[src/rtl/config_register_bank.sv]
// Config register bank: terminal consumer of one config slot's write and read channels.
// Holds NUM_REGS software-writable registers, each with a valid flag, a one-cycle write
// strobe and a consume handshake. Reads are single-outstanding with a registered response.
//
// Ports:
//   clk, rst_n                  clock, asynchronous active-low reset
//   wr_valid/wr_addr/wr_data    write channel (no backpressure, out-of-range dropped)
//   rd_valid/rd_addr/rd_ready   read request channel
//   resp_valid/resp_data/
//   resp_error/resp_ready       read response channel
//   reg_data                    flattened register contents, reg i at [i*DATA_WIDTH +: DATA_WIDTH]
//   reg_valid                   per-register "written, not yet consumed"
//   reg_wr_pulse                one-cycle strobe in the cycle after a write lands
//   reg_consume                 per-register consume, clears reg_valid
module config_register_bank #(
    parameter int unsigned NUM_REGS   = 8,
    parameter int unsigned DATA_WIDTH = 64,
    parameter int unsigned ADDR_WIDTH = 8
) (
    input  logic                           clk,
    input  logic                           rst_n,
    input  logic                           wr_valid,
    input  logic [ADDR_WIDTH-1:0]          wr_addr,
    input  logic [DATA_WIDTH-1:0]          wr_data,
    input  logic                           rd_valid,
    input  logic [ADDR_WIDTH-1:0]          rd_addr,
    output logic                           rd_ready,
    output logic                           resp_valid,
    output logic [DATA_WIDTH-1:0]          resp_data,
    output logic                           resp_error,
    input  logic                           resp_ready,
    output logic [NUM_REGS*DATA_WIDTH-1:0] reg_data,
    output logic [NUM_REGS-1:0]            reg_valid,
    output logic [NUM_REGS-1:0]            reg_wr_pulse,
    input  logic [NUM_REGS-1:0]            reg_consume
);

    // Reset synchroniser: assertion is immediate, release is aligned to clk.
    logic [1:0] rst_sync_q;
    logic       rst_int_n;

    always_ff @(posedge clk or negedge rst_n) begin
        if (!rst_n) begin
            rst_sync_q <= 2'b00;
        end else begin
            rst_sync_q <= {rst_sync_q[0], 1'b1};
        end
    end

    assign rst_int_n = rst_sync_q[1];

    // ---------------------------------------------------------------------------------------
    // Write / consume path
    // ---------------------------------------------------------------------------------------
    logic [DATA_WIDTH-1:0] reg_data_q [NUM_REGS];
    logic [NUM_REGS-1:0]   reg_valid_q, reg_valid_d;
    logic [NUM_REGS-1:0]   reg_wr_pulse_q;
    logic [NUM_REGS-1:0]   wr_hit;

    // Out-of-range indices match no register, so such writes vanish without extra logic.
    always_comb begin
        wr_hit = '0;
        for (int unsigned i = 0; i < NUM_REGS; i++) begin
            wr_hit[i] = wr_valid && (32'(wr_addr) == i);
        end
    end

    // A write on the same edge as a consume wins.
    assign reg_valid_d = (reg_valid_q & ~reg_consume) | wr_hit;

    always_ff @(posedge clk or negedge rst_int_n) begin
        if (!rst_int_n) begin
            for (int unsigned i = 0; i < NUM_REGS; i++) begin
                reg_data_q[i] <= '0;
            end
            reg_valid_q    <= '0;
            reg_wr_pulse_q <= '0;
        end else begin
            for (int unsigned i = 0; i < NUM_REGS; i++) begin
                if (wr_hit[i]) begin
                    reg_data_q[i] <= wr_data;
                end
            end
            reg_valid_q    <= reg_valid_d;
            reg_wr_pulse_q <= wr_hit;
        end
    end

    for (genvar g = 0; g < NUM_REGS; g++) begin : gen_flat
        assign reg_data[g*DATA_WIDTH +: DATA_WIDTH] = reg_data_q[g];
    end

    assign reg_valid    = reg_valid_q;
    assign reg_wr_pulse = reg_wr_pulse_q;

    // ---------------------------------------------------------------------------------------
    // Read path
    // ---------------------------------------------------------------------------------------
    typedef enum logic {StIdle, StResp} rd_state_e;

    rd_state_e             state_q, state_d;
    logic [DATA_WIDTH-1:0] resp_data_q, resp_data_d;
    logic                  resp_error_q, resp_error_d;
    logic [DATA_WIDTH-1:0] rd_sel_data;
    logic                  rd_in_range;

    // Samples pre-edge register contents, so a same-cycle write is not visible.
    always_comb begin
        rd_sel_data = '0;
        rd_in_range = 1'b0;
        for (int unsigned i = 0; i < NUM_REGS; i++) begin
            if (32'(rd_addr) == i) begin
                rd_sel_data = reg_data_q[i];
                rd_in_range = 1'b1;
            end
        end
    end

    // Held low during the reset window so nothing is accepted before the bank is live.
    assign rd_ready = (state_q == StIdle) && rst_int_n;

    always_comb begin
        state_d      = state_q;
        resp_data_d  = resp_data_q;
        resp_error_d = resp_error_q;
        unique case (state_q)
            StIdle: begin
                if (rd_valid && rd_ready) begin
                    state_d      = StResp;
                    resp_data_d  = rd_sel_data;
                    resp_error_d = !rd_in_range;
                end
            end
            StResp: begin
                // No new accept here: retiring and accepting never share a cycle.
                if (resp_ready) begin
                    state_d = StIdle;
                end
            end
            default: state_d = StIdle;
        endcase
    end

    always_ff @(posedge clk or negedge rst_int_n) begin
        if (!rst_int_n) begin
            state_q      <= StIdle;
            resp_data_q  <= '0;
            resp_error_q <= 1'b0;
        end else begin
            state_q      <= state_d;
            resp_data_q  <= resp_data_d;
            resp_error_q <= resp_error_d;
        end
    end

    assign resp_valid = (state_q == StResp);
    assign resp_data  = resp_data_q;
    assign resp_error = resp_error_q;

endmodule

[config.mk]
export PLATFORM = asap7
export DESIGN_NAME = config_register_bank
export DESIGN_NICKNAME = d
export VERILOG_FILES = /design/src/rtl/config_register_bank.sv
export SDC_FILE = /design/constraint.sdc
export NUM_CORES = 1
export LEC_CHECK = 0
export BUFFER_PORTS_ARGS = -buffer_cell BUFx2_ASAP7_75t_R
export CORE_MARGIN = 2.5
export CORE_UTILIZATION = 30
export CORNER = WC
export DETAILED_ROUTE_END_ITERATION = 8
export SYNTH_ARGS = -nofsm -noshare
export SYNTH_HDL_FRONTEND = slang
export SYNTH_SLANG_ARGS = --single-unit
[constraint.sdc]
# times in ps, capacitances in fF
create_clock -name clk -period 4770 [get_ports clk]
set_clock_uncertainty 20 [all_clocks]
set_input_delay 954 -clock clk [delete_from_list [all_inputs] [get_ports clk]]
set_output_delay 954 -clock clk [all_outputs]
set_load 5 [all_outputs]
Word level (Yosys, flattened, before mapping)
Cells that the tools add are included.
{"block": "word_totals", "reg_bits": 596, "latchBits": 0, "mem_bits_rw": 0, "mem_bits_ro": 0, "elab_cells": 65, "n_memories": 0}
{"block": "classes", "add_sub_neg": 0, "n_mul": 0, "div_mod_pow": 0, "n_lt_le_gt_ge": 0, "eq_ne": 14, "shift": 0, "n_mux": 19, "bitwise": 4, "n_reduce_logical": 14}
{"cell": "$mux 64", "n": 8}
{"cell": "$eq 8x3->1 const B", "n": 8}
{"cell": "$eq 8x2->1 const B", "n": 4}
{"cell": "$eq 8x1->1 const B", "n": 2}
{"cell": "$logic_not 8->1", "n": 2}
{"cell": "$logic_and 1x1->1", "n": 10}
{"cell": "$mux 1", "n": 10}
{"cell": "$and 8x8->8", "n": 1}
{"cell": "$not 8->8", "n": 1}
{"cell": "$or 8x8->8", "n": 1}
{"cell": "$pmux 1 s2", "n": 1}
{"cell": "$reduce_and 2->1", "n": 1}
{"cell": "$logic_not 1->1", "n": 1}
{"cell": "$not 1->1", "n": 1}

Longest topological paths before layout
Gate-level depths: netlist of the first run.
{"block": "depth", "ltp_word": 10, "mapped_depth": 9}

Worst setup path before layout of the first run
No wires, ideal clock.
{"block": "synth_path", "path_kind": "register to output", "startpoint": "register rst_sync_q[1]", "endpoint": "output rd_ready", "t_arrival_ps": 3384.8, "required_time_ps": 3796.0, "path_slack_ps": 411.2, "path_stages_with_launch": 3, "path_buffers": 0, "cell_sequence": "DFFASRHQNx1 -> INVx1 -> AND2x2"}
{"block": "synth_between", "elab_chain_len": 1}
{"item": "start: declaration", "line": "39", "text": "logic [1:0] rst_sync_q;"}
{"item": "start signal: assignment", "line": "46", "text": "rst_sync_q <= {rst_sync_q[0], 1'b1};"}
{"item": "$logic_and 1x1->1", "line": "120", "text": "assign rd_ready = (state_q == StIdle) && rst_int_n;"}
{"item": "end: declaration", "line": "27", "text": "output logic rd_ready,"}
No other way between the ends.

Worst setup path in the final report of the first run
{"block": "layout_path", "startpoint": "input wr_addr[3]", "endpoint": "register reg_data_q, in the netlist reg_data[241]"}
{"block": "layout_between", "elab_chain_len": 2}
{"item": "start: declaration", "line": "23", "text": "input logic [ADDR_WIDTH-1:0] wr_addr,"}
{"item": "$eq 8x2->1", "line": "64", "text": "wr_hit[i] = wr_valid && (32'(wr_addr) == i);"}
{"item": "$logic_and 1x1->1", "line": "64"}
{"item": "end signal: indexed assignment", "line": "81", "text": "reg_data_q[i] <= wr_data;"}
{"item": "end: declaration", "line": "55", "text": "logic [DATA_WIDTH-1:0] reg_data_q [NUM_REGS];"}
No other way between the ends.
A chain may end at the register's enable or synchronous reset.

==> results of run 1 <==
==> cells by family (layout without fill, tap and decap cells) <==
| kind of cell | after synthesis | after routing |
|---|---|---|
| other | 1 | 597 |
| DFF | 596 | 596 |
| and+or+nand+nor | 741 | 741 |
| AOI/OAI and AO/OA | 925 | 925 |
| buffers and inverters | 818 | 1429 |
==> cell type report <==
| class | count | area [µm²] |
|---|---|---|
| Clock buffer | 60 | 14.97 |
| Clock inverter | 7 | 0.8602 |
| Fill cell | 7161 | 895.2 |
| Inverter | 611 | 27.15 |
| Multi-Input combinational cell | 1666 | 161.5 |
| Sequential cell | 596 | 225.9 |
| Tap cell | 348 | 10.15 |
| Tie cell | 597 | 26.11 |
| Timing Repair Buffer | 751 | 56.75 |
==> layer usage <==
layer / vias to the layer above / share of wire [%] / track usage [%] / routed length, µm
M6: 0 / 0 / 0 / 0
M3: 3209 / 47 / 22.33 / 8376
M2: 20330 / 33 / 23.22 / 5906
M4: 546 / 15 / 5.582 / 2653
M1: 11620 / - / - / -
M5: 2 / 4.6 / 2.960 / 817
M7: - / 0 / 0 / 0
==> registers in the layout, summed over array words and instances, names as in the netlist <==
name,flops
reg_valid,8
resp_data,64
reg_data,512
resp_error,1
reg_wr_pulse,8
rst_sync_q,2
resp_valid,1
==> report_power, final <==
group	switching, mW	internal [mW]	leakage [nW]	total, mW
combinational	0.0370	0.0188	4620	0.0605
clock	0.0434	0.0516	329	0.0953
sequential	0.00554	0.0865	1220	0.0933
==> worst register-to-register path, stage delays in order, from the launching register on <==
cell and delay (ps):
DFFASRHQNx1 103, INVx4 51, BUFx6f 88, BUFx5 202, BUFx2 203
==> path summary, 6_finish.rpt <==
| check | startpoint | to | slack [ps] | cells after the start |
|---|---|---|---|---|
| min in group asynchronous | rst_sync_q[1] | reg_data[81] | 77 | 1 |
| max reg2reg | rst_sync_q[1] | reg_data[38] | 4114 | 4 |
| max in group asynchronous | rst_n | rst_sync_q[1] | 3930 | 1 |
| max | wr_addr[3] | reg_data[241] | 3240 | 8 |
| min reg2reg | rst_sync_q[0] | rst_sync_q[1] | 48 | 1 |
| min | rst_sync_q[0] | rst_sync_q[1] | 48 | 1 |
==> layout by cell type (no fill, tap or decap), drive strengths merged, types with 26 or more instances in the layout <==
cell type / n
OA211: 64
BUF: 811
AND2: 556
OR2: 34
OA22: 99
OA21: 39
AO21: 612
OR4: 32
OR3: 26
AOI22: 63
INV: 617
DFFASRHQN: 596
NOR2: 65
TIEHI: 597
==> metrics by stage <==
stage | instances | utilization, % | total power [mW] | hold WS [ps]
2_1_floorplan | 3677 | - | 0.1369 | 47.23
4_1_cts | 4632 | 36.81 | 0.2498 | 48.20
3_3_place_gp | 4565 | 35.69 | 0.1553 | 47.50
3_5_place_dp | 4565 | 35.69 | 0.1555 | 48.35
5_1_grt | 4636 | 36.89 | 0.2561 | 50.05
6_report | 4636 | 36.89 | 0.2491 | 47.86
==> impl_metrics.tcl, run 1 <==
set metrics [dict create \
    crit_family "simple AND/OR/NAND/NOR gates" \
    drive_gt1_share_pct 38.69 \
    synth-simple-area-share_pct 15.24 \
    async_reset_ff_share_pct 100.0 \
    arrival_ps 1633 \
    coreArea_mm2 0.001419 \
    ir_drop_mv 0.3655 \
    synth_flop_cell "DFFASRHQNx1" \
    placed_cell_area_um2 506.3 \
    ys_types 27 \
    max_slew.worst_pin.slew_ps 274.8 \
    cts_hold_buf 0 \
    clk_path_buf_depth 3 \
    drt_iter0_drc 887 \
    wl_per_cell_um 3.829 \
    synthTopCellsByCount "612 x AO21x1, 610 x INVx1, 596 x DFFASRHQNx1" \
    cts_root_buf "BUFx8" \
    cp_slowest_cell "AND4x1" \
    synth-compound-area-share_pct 22.27 \
    slew_viol_final 0 \
    clk_latency_ps 141 \
    hp-class "flop to flop" \
    synth.largest_area_cell "DFFASRHQNx1" \
    cts_sinks 596 \
    cp-end-kind "flop" \
    postCtsSetupBuffers 0 \
    grt_max_degree 84 \
    required_ps 4874 \
    period_share_pct 32.07 \
    place_hpwl_mm 12.42 \
    synth_comb_area_leader "compound AO/OA/AOI/OAI gates" \
    setup_viol_count_final 0 \
    cts.repair.resized 0 \
    io_buffer_count 687 \
    die_x_um 42.88 \
    maxSlewHeadroom_pct 14.11 \
    pwr_density_cell_mw_per_mm2 475.9 \
    p_leak_nw 6167 \
    synth_warnings 1 \
    grt_pass1_wl_mm 23.64 \
    place_congestion 0.5717 \
    ys_top_cells_by_area "DFFASRHQNx1 52%, AO21x1 12%, AND2x2 11%" \
    syn_area_um2 430.5 \
    status "completed" \
    n_antenna_cell 0 \
    die_h_um 42.88 \
    drcViolationCount 0 \
    drt-pass1-iter-count 4 \
    start_util_pct 30.35 \
    vias 35700 \
    synth_top_area_share_pct 52.48 \
    rsz0062_at_grt "no" \
    syn_area_per_cell_um2 0.1397 \
    worst-setup-path-type "input pin to flop" \
    die_area_mm2 0.001839 \
    grt_use_total_pct 11.05 \
    routed_wl_mm 17.75 \
    ios 688 \
    cap_violations 0 \
    max_stage_delay_ps 137 \
    synth_most_common_cell "AO21x1" \
    fin_nets 4353 \
    synth-xor-area-share_pct 0 \
    place_ws_ps 3111 \
    finalCriticalPeriod_ps 1530 \
    path_cells "BUFx2 -> OR5x1 -> NOR2x1 -> AND4x1 -> BUFx5 -> BUFx3 -> NOR2x1 -> AO21x1" \
    synth-seq-area-share_pct 52.48 \
    cts_tree "done" \
    numCtsBuffers 37 \
    postRouteAntennaNets 0 \
    via_per_inst 7.701 \
    finalSetupTns_ps 0 \
    clock.fmax_ghz 0.6538 \
    area_growth_pct 21.56 \
    synth_adder_area_share_pct 0 \
    rows 139 \
    grt_overflow 0 \
    final_cell_area_um2 523.4 \
    critPathBufInv 3 \
    hold_viol_final 0 \
    start_kind "input pin" \
    worst_slack_ps 3240 \
    ys_ff_latch 596 \
    crit_fanout 59 \
    h-tree-depth 2 \
    synthCells 3081 \
    grt_pass1_vias 30070 \
    cp_common_cell "NOR2x1" \
    clkTransAtPathRegs_ps 23 \
]
(Power assumes the default switching activity.)
==> run 2: changes to the inputs <==
Clock period 4770 ps to 1335 ps, I/O delays scaled along.
==> impl_metrics.tcl, run 2 (same netlist as run 1, synthesis figures left out) <==
set metrics [dict create \
    cap_violations 0 \
    max_stage_delay_ps 111 \
    rows 139 \
    period_share_pct 69.71 \
    cts_tree "done" \
    drcViolationCount 0 \
    hp-class "flop to flop" \
    coreArea_mm2 0.001419 \
    clock.fmax_ghz 1.075 \
    postRouteAntennaNets 0 \
    postCtsSetupBuffers 0 \
    path_cells "BUFx5 -> INVx4 -> BUFx2 -> BUFx5 -> OR5x1 -> OA211x2 -> OA211x2 -> AOI22x1" \
    cts_hold_buf 0 \
    clkTransAtPathRegs_ps 21 \
    start_util_pct 30.35 \
    finalSetupTns_ps 0 \
    required_ps 1409 \
    status "completed" \
    largest_reg_flops 512 \
    h-tree-depth 2 \
    grt_max_degree 69 \
    holdPathEnd "rst_sync_q[1]" \
    slew_viol_final 0 \
    pwr_density_cell_mw_per_mm2 1693 \
    clk_latency_ps 142 \
    seq_area_um2 225.9 \
    die_area_mm2 0.001839 \
    reg2reg_slack_ps 657 \
    crit_fanout 60 \
    n_antenna_cell 0 \
    numCtsBuffers 39 \
    p_leak_nw 6142 \
    drive_gt1_share_pct 38.60 \
    cp_slowest_cell "BUFx2" \
    place_ws_ps 328.8 \
    critPathBufInv 4 \
    crit_family "buffers and inverters" \
    timing.rr.end "reg_data[394]" \
    worstHoldStart "rst_sync_q[0]" \
    rr_startpoint "rst_sync_q[1]" \
    fillers 7155 \
    cts_sinks 596 \
    start_kind "input pin" \
    worst_slack_ps 404.4 \
    ios 688 \
    via_per_inst 7.759 \
    min_delay_path_depth 1 \
    drt_iter0_drc 748 \
    worst-setup-path-type "input pin to flop" \
    place_hpwl_mm 12.24 \
    maxSlewHeadroom_pct 4.628 \
    clk_path_buf_depth 3 \
    cts_root_buf "BUFx8" \
    io_buffer_count 687 \
    grt_pass1_wl_mm 23.87 \
    multiInputGateArea_um2 161.5 \
    layout.cells.most_common_list "716 x BUFx2, 612 x AO21x1, 601 x INVx1" \
    place_congestion 0.5742 \
    hold_slack_ps 48.77 \
    area_growth_pct 21.47 \
    grt_use_total_pct 11.12 \
    reg2reg_depth 4 \
    vias 35930 \
    total_power_uw 885.6 \
    grt_pass1_vias 30430 \
    grt_overflow 0 \
    cp-end-kind "flop" \
    die_h_um 42.88 \
    finalCriticalPeriod_ps 930.6 \
    final_common_cell "BUFx2" \
    ir_drop_mv 1.398 \
    drt-pass1-iter-count 4 \
    wl_per_cell_um 3.850 \
    rsz0062_at_grt "no" \
    arrival_ps 1005 \
    max_slew.worst_pin.slew_ps 305.2 \
    hold_viol_final 0 \
    cts.repair.resized 0 \
    die_x_um 42.88 \
    fin_nets 4345 \
    setup_viol_count_final 0 \
    routed_wl_mm 17.82 \
]
run 2: per-layer routing:
layer / GRT usage [%] / vias to the layer above / wire length [µm]
M7: 0 / - / 0
M6: 0 / 0 / 0
M2: 23.83 / 20610 / 6081
M1: - / 11600 / -
M4: 5.578 / 539 / 2632
M3: 22.06 / 3170 / 8265
M5: 3.037 / 2 / 844
run 2: how the worst max path moves through the flow:
stage	to	slack, ps	depth (start not counted)	startpoint
6_report	resp_data[28]	404	8	rd_addr[0]
3_5_place_dp	resp_data[28]	329	8	rd_addr[0]
2_1_floorplan	rd_ready	58	2	rst_sync_q[1]
4_1_cts	resp_data[28]	481	8	rd_addr[0]
3_3_place_gp	resp_data[28]	336	8	rd_addr[0]
5_1_grt	resp_data[28]	407	8	rd_addr[0]
run 2: power breakdown:
part           total [mW]  switching (mW)  internal (mW)
clock               0.351           0.160          0.191
sequential          0.330          0.0202          0.309
combinational       0.204           0.132         0.0674
total               0.886           0.312          0.567
run 2: stage by stage:
stage,utilization [%],instances,cell area (µm²)
after CTS,36.87,4630,523.0
after global routing,36.87,4630,523.0
after detailed placement,35.68,4559,506.2
final,36.87,4630,523.0
after floorplan,-,3677,456.7
after global placement,35.68,4559,506.2
run 2: cell type report:
class                      instances  share of cell area [%]
multi-input combinational       1666                   30.88
clock inverter                    10                  0.2621
tap                              348                   1.940
tie                              597                   4.993
sequential                       596                   43.20
clock buffer                      61                   2.941
timing repair buffer             741                   10.57
inverter                         611                   5.219
==> run 3: changes to the inputs <==
Settings changed: ABC_AREA set to 1.
Clock period 1335 ps to 780 ps, I/O delays scaled along.
==> impl_metrics.tcl, run 3 <==
set metrics [dict create \
    rows 146 \
    worstHoldStart "reg_consume[1]" \
    area_growth_pct 21.11 \
    instances_no_fill 4997 \
    die_h_um 44.68 \
    wl_per_cell_um 3.311 \
    cts_tree "done" \
    reg2reg_slack_ps 179 \
    slew_viol_final 0 \
    reg2reg_depth 6 \
    place_congestion 0.5761 \
    start_util_pct 30.23 \
    die_area_mm2 0.001996 \
    synth_adder_area_share_pct 0 \
    drt-m2-wl_mm 5.945 \
    grt_overflow 0 \
    synth-xor-area-share_pct 0 \
    via_per_inst 7.218 \
    grt_use_total_pct 9.608 \
    largest_reg_flops 512 \
    place_ws_ps 115.0 \
    p_leak_nw 5960 \
    ys_types 26 \
    syn_area_um2 472.3 \
    cts_root_buf "BUFx8" \
    clock.fmax_ghz 1.665 \
    maxSlewHeadroom_pct 15.89 \
    rr_startpoint "rst_sync_q[1]" \
    grt_pass1_vias 30930 \
    postRouteAntennaNets 0 \
    n_antenna_cell 0 \
    pwr_density_cell_mw_per_mm2 2844 \
    hold_viol_final 0 \
    coreArea_mm2 0.001562 \
    place_hpwl_mm 12.61 \
    clk_path_buf_depth 3 \
    clk_latency_ps 143 \
    worst_slack_ps 179.4 \
    cp_common_cell "BUFx6f" \
    async_reset_ff_share_pct 100.0 \
    arrival_ps 681 \
    dpl.cell_count 4924 \
    status "completed" \
    numCtsBuffers 39 \
    grt_pass1_wl_mm 22.67 \
    synth_comb_area_leader "simple AND/OR/NAND/NOR gates" \
    crit_fanout 74 \
    synthCells 3351 \
    synth-simple-area-share_pct 21.54 \
    timing.rr.end "resp_data[22]" \
    setup_viol_count_final 0 \
    path_cells "CKINVDCx20 -> AND3x1 -> BUFx6f -> BUFx6f -> NOR2x1 -> AOI21x1" \
    synth-seq-area-share_pct 47.83 \
    max_slew.worst_pin.slew_ps 269.2 \
    synth_warnings 1 \
    cap_violations 0 \
    fin_nets 4698 \
    vias 36070 \
    top_layer "M7" \
    cp_slowest_cell "DFFASRHQNx1" \
    critPathBufInv 3 \
    cts_sinks 596 \
    synth_top_area_share_pct 47.83 \
    crit_family "flip-flops" \
    ir_drop_mv 1.295 \
    wl_m3_mm 7.742 \
    period_share_pct 77.00 \
    rsz0062_at_grt "no" \
    cp-end-kind "flop" \
    cts.repair.resized 0 \
    drt-pass1-iter-count 5 \
    drt_iter0_drc 660 \
    fillers 7667 \
    ys_ff_latch 596 \
    holdPathEnd "reg_valid[1]" \
    io_buffer_count 687 \
    synth-compound-area-share_pct 20.45 \
    routed_wl_mm 16.55 \
    finalCriticalPeriod_ps 600.6 \
    dr_wl_m4_mm 2.143 \
    layout.cells.most_common_list "758 x BUFx2, 683 x INVx1, 597 x TIEHIx1" \
    drive_gt1_share_pct 19.56 \
    hp-class "input pin to flop" \
    synth_flop_cell "DFFASRHQNx1" \
    final_util_pct 36.61 \
    die_x_um 44.68 \
    synth_most_common_cell "INVx1" \
    h-tree-depth 2 \
    synth.largest_area_cell "DFFASRHQNx1" \
    max_stage_delay_ps 167 \
    required_ps 860 \
    synthTopCellsByCount "685 x INVx1, 596 x DFFASRHQNx1, 412 x NOR2x1" \
    grt_max_degree 79 \
    worst-setup-path-type "flop to flop" \
    ys_top_cells_by_area "DFFASRHQNx1 48%, OAI21x1 9.9%, NOR2x1 7.6%" \
    final_common_cell "BUFx2" \
    drcViolationCount 0 \
    clkTransAtPathRegs_ps 28 \
    finalSetupTns_ps 0 \
    ios 688 \
    syn_area_per_cell_um2 0.1410 \
    min_delay_path_depth 3 \
    start_kind "flop" \
]
[run 3: cell count changes in the layout (fill, tap and decap cells not counted), moves of 63 or more]
cell,previous run,this run
NOR3x1,0,65
OA22x2,99,0
AND2x2,556,0
AO21x1,612,262
OA211x2,64,0
INVx1,601,683
NOR2x1,65,412
OAI21x1,8,399
AOI22x1,63,0
NAND2x1,6,322
NAND3x1,0,116
AOI21x1,0,127
[run 3: power breakdown]
group          total [mW]  internal (mW)  switching [mW]
clock               0.592          0.317           0.274
combinational       0.387          0.108           0.274
sequential          0.649          0.611          0.0363
[run 3: through the flow]
step / cell area [µm²] / power [mW] / hold WS (ps)
after global routing: 572.1 / 1.677 / 11.29
after CTS: 572.1 / 1.636 / 9.806
after detailed placement: 554.8 / 1.051 / 50.83
final: 572.1 / 1.627 / 22.51
after floorplan: 498.7 / 0.9223 / 47.23
after global placement: 554.8 / 1.048 / 49.66
[run 3: area by class of cell]
type,count,area [µm²],share of cell area (%)
Inverter,686,30.57,5.345
Tie cell,597,26.11,4.565
Clock buffer,56,14.78,2.584
Sequential cell,596,225.9,39.49
Tap cell,366,10.67,1.866
Multi-Input combinational cell,1858,198.3,34.67
Timing Repair Buffer,827,63.66,11.13
Clock inverter,11,1.997,0.3492
[run 3: worst max-delay path by stage]
stage                        from       endpoint  slack (ps)  cells after the start
floorplan           rst_sync_q[1]  resp_data[10]          14                      7
global placement       rd_addr[2]  resp_data[28]         120                      9
detailed placement     rd_addr[2]  resp_data[35]         115                      9
CTS                 rst_sync_q[1]       rd_ready         174                      2
global route        rst_sync_q[1]  resp_data[31]         154                      6
finish              rst_sync_q[1]  resp_data[22]         179                      6
[run 3: worst register-to-register path, delay by kind of cell, from the launching register on]
kind | cells | stage delay, ps
AOI/OAI and AO/OA | 1 | 26
buffers and inverters | 3 | 176
DFF | 1 | 167
and+or+nand+nor | 2 | 169
[run 3: cell families after synthesis]
family                 count (synthesis)
and+or+nand+nor                     1005
buffers and inverters                896
AOI/OAI and AO/OA                    853
DFF                                  596
other                                  1
[run 3: layer usage]
layer	track usage, %	up-vias
M1	-	12310
M2	21.02	20810
M3	19.06	2473
M4	4.452	467
M5	2.463	6
M6	0	4
M7	0	-
[run 3: timing repair]
item,CTS,global route
hold buffers,6,0
setup endpoints to repair,0,0
setup buffers,0,0
hold endpoints to repair,6,0
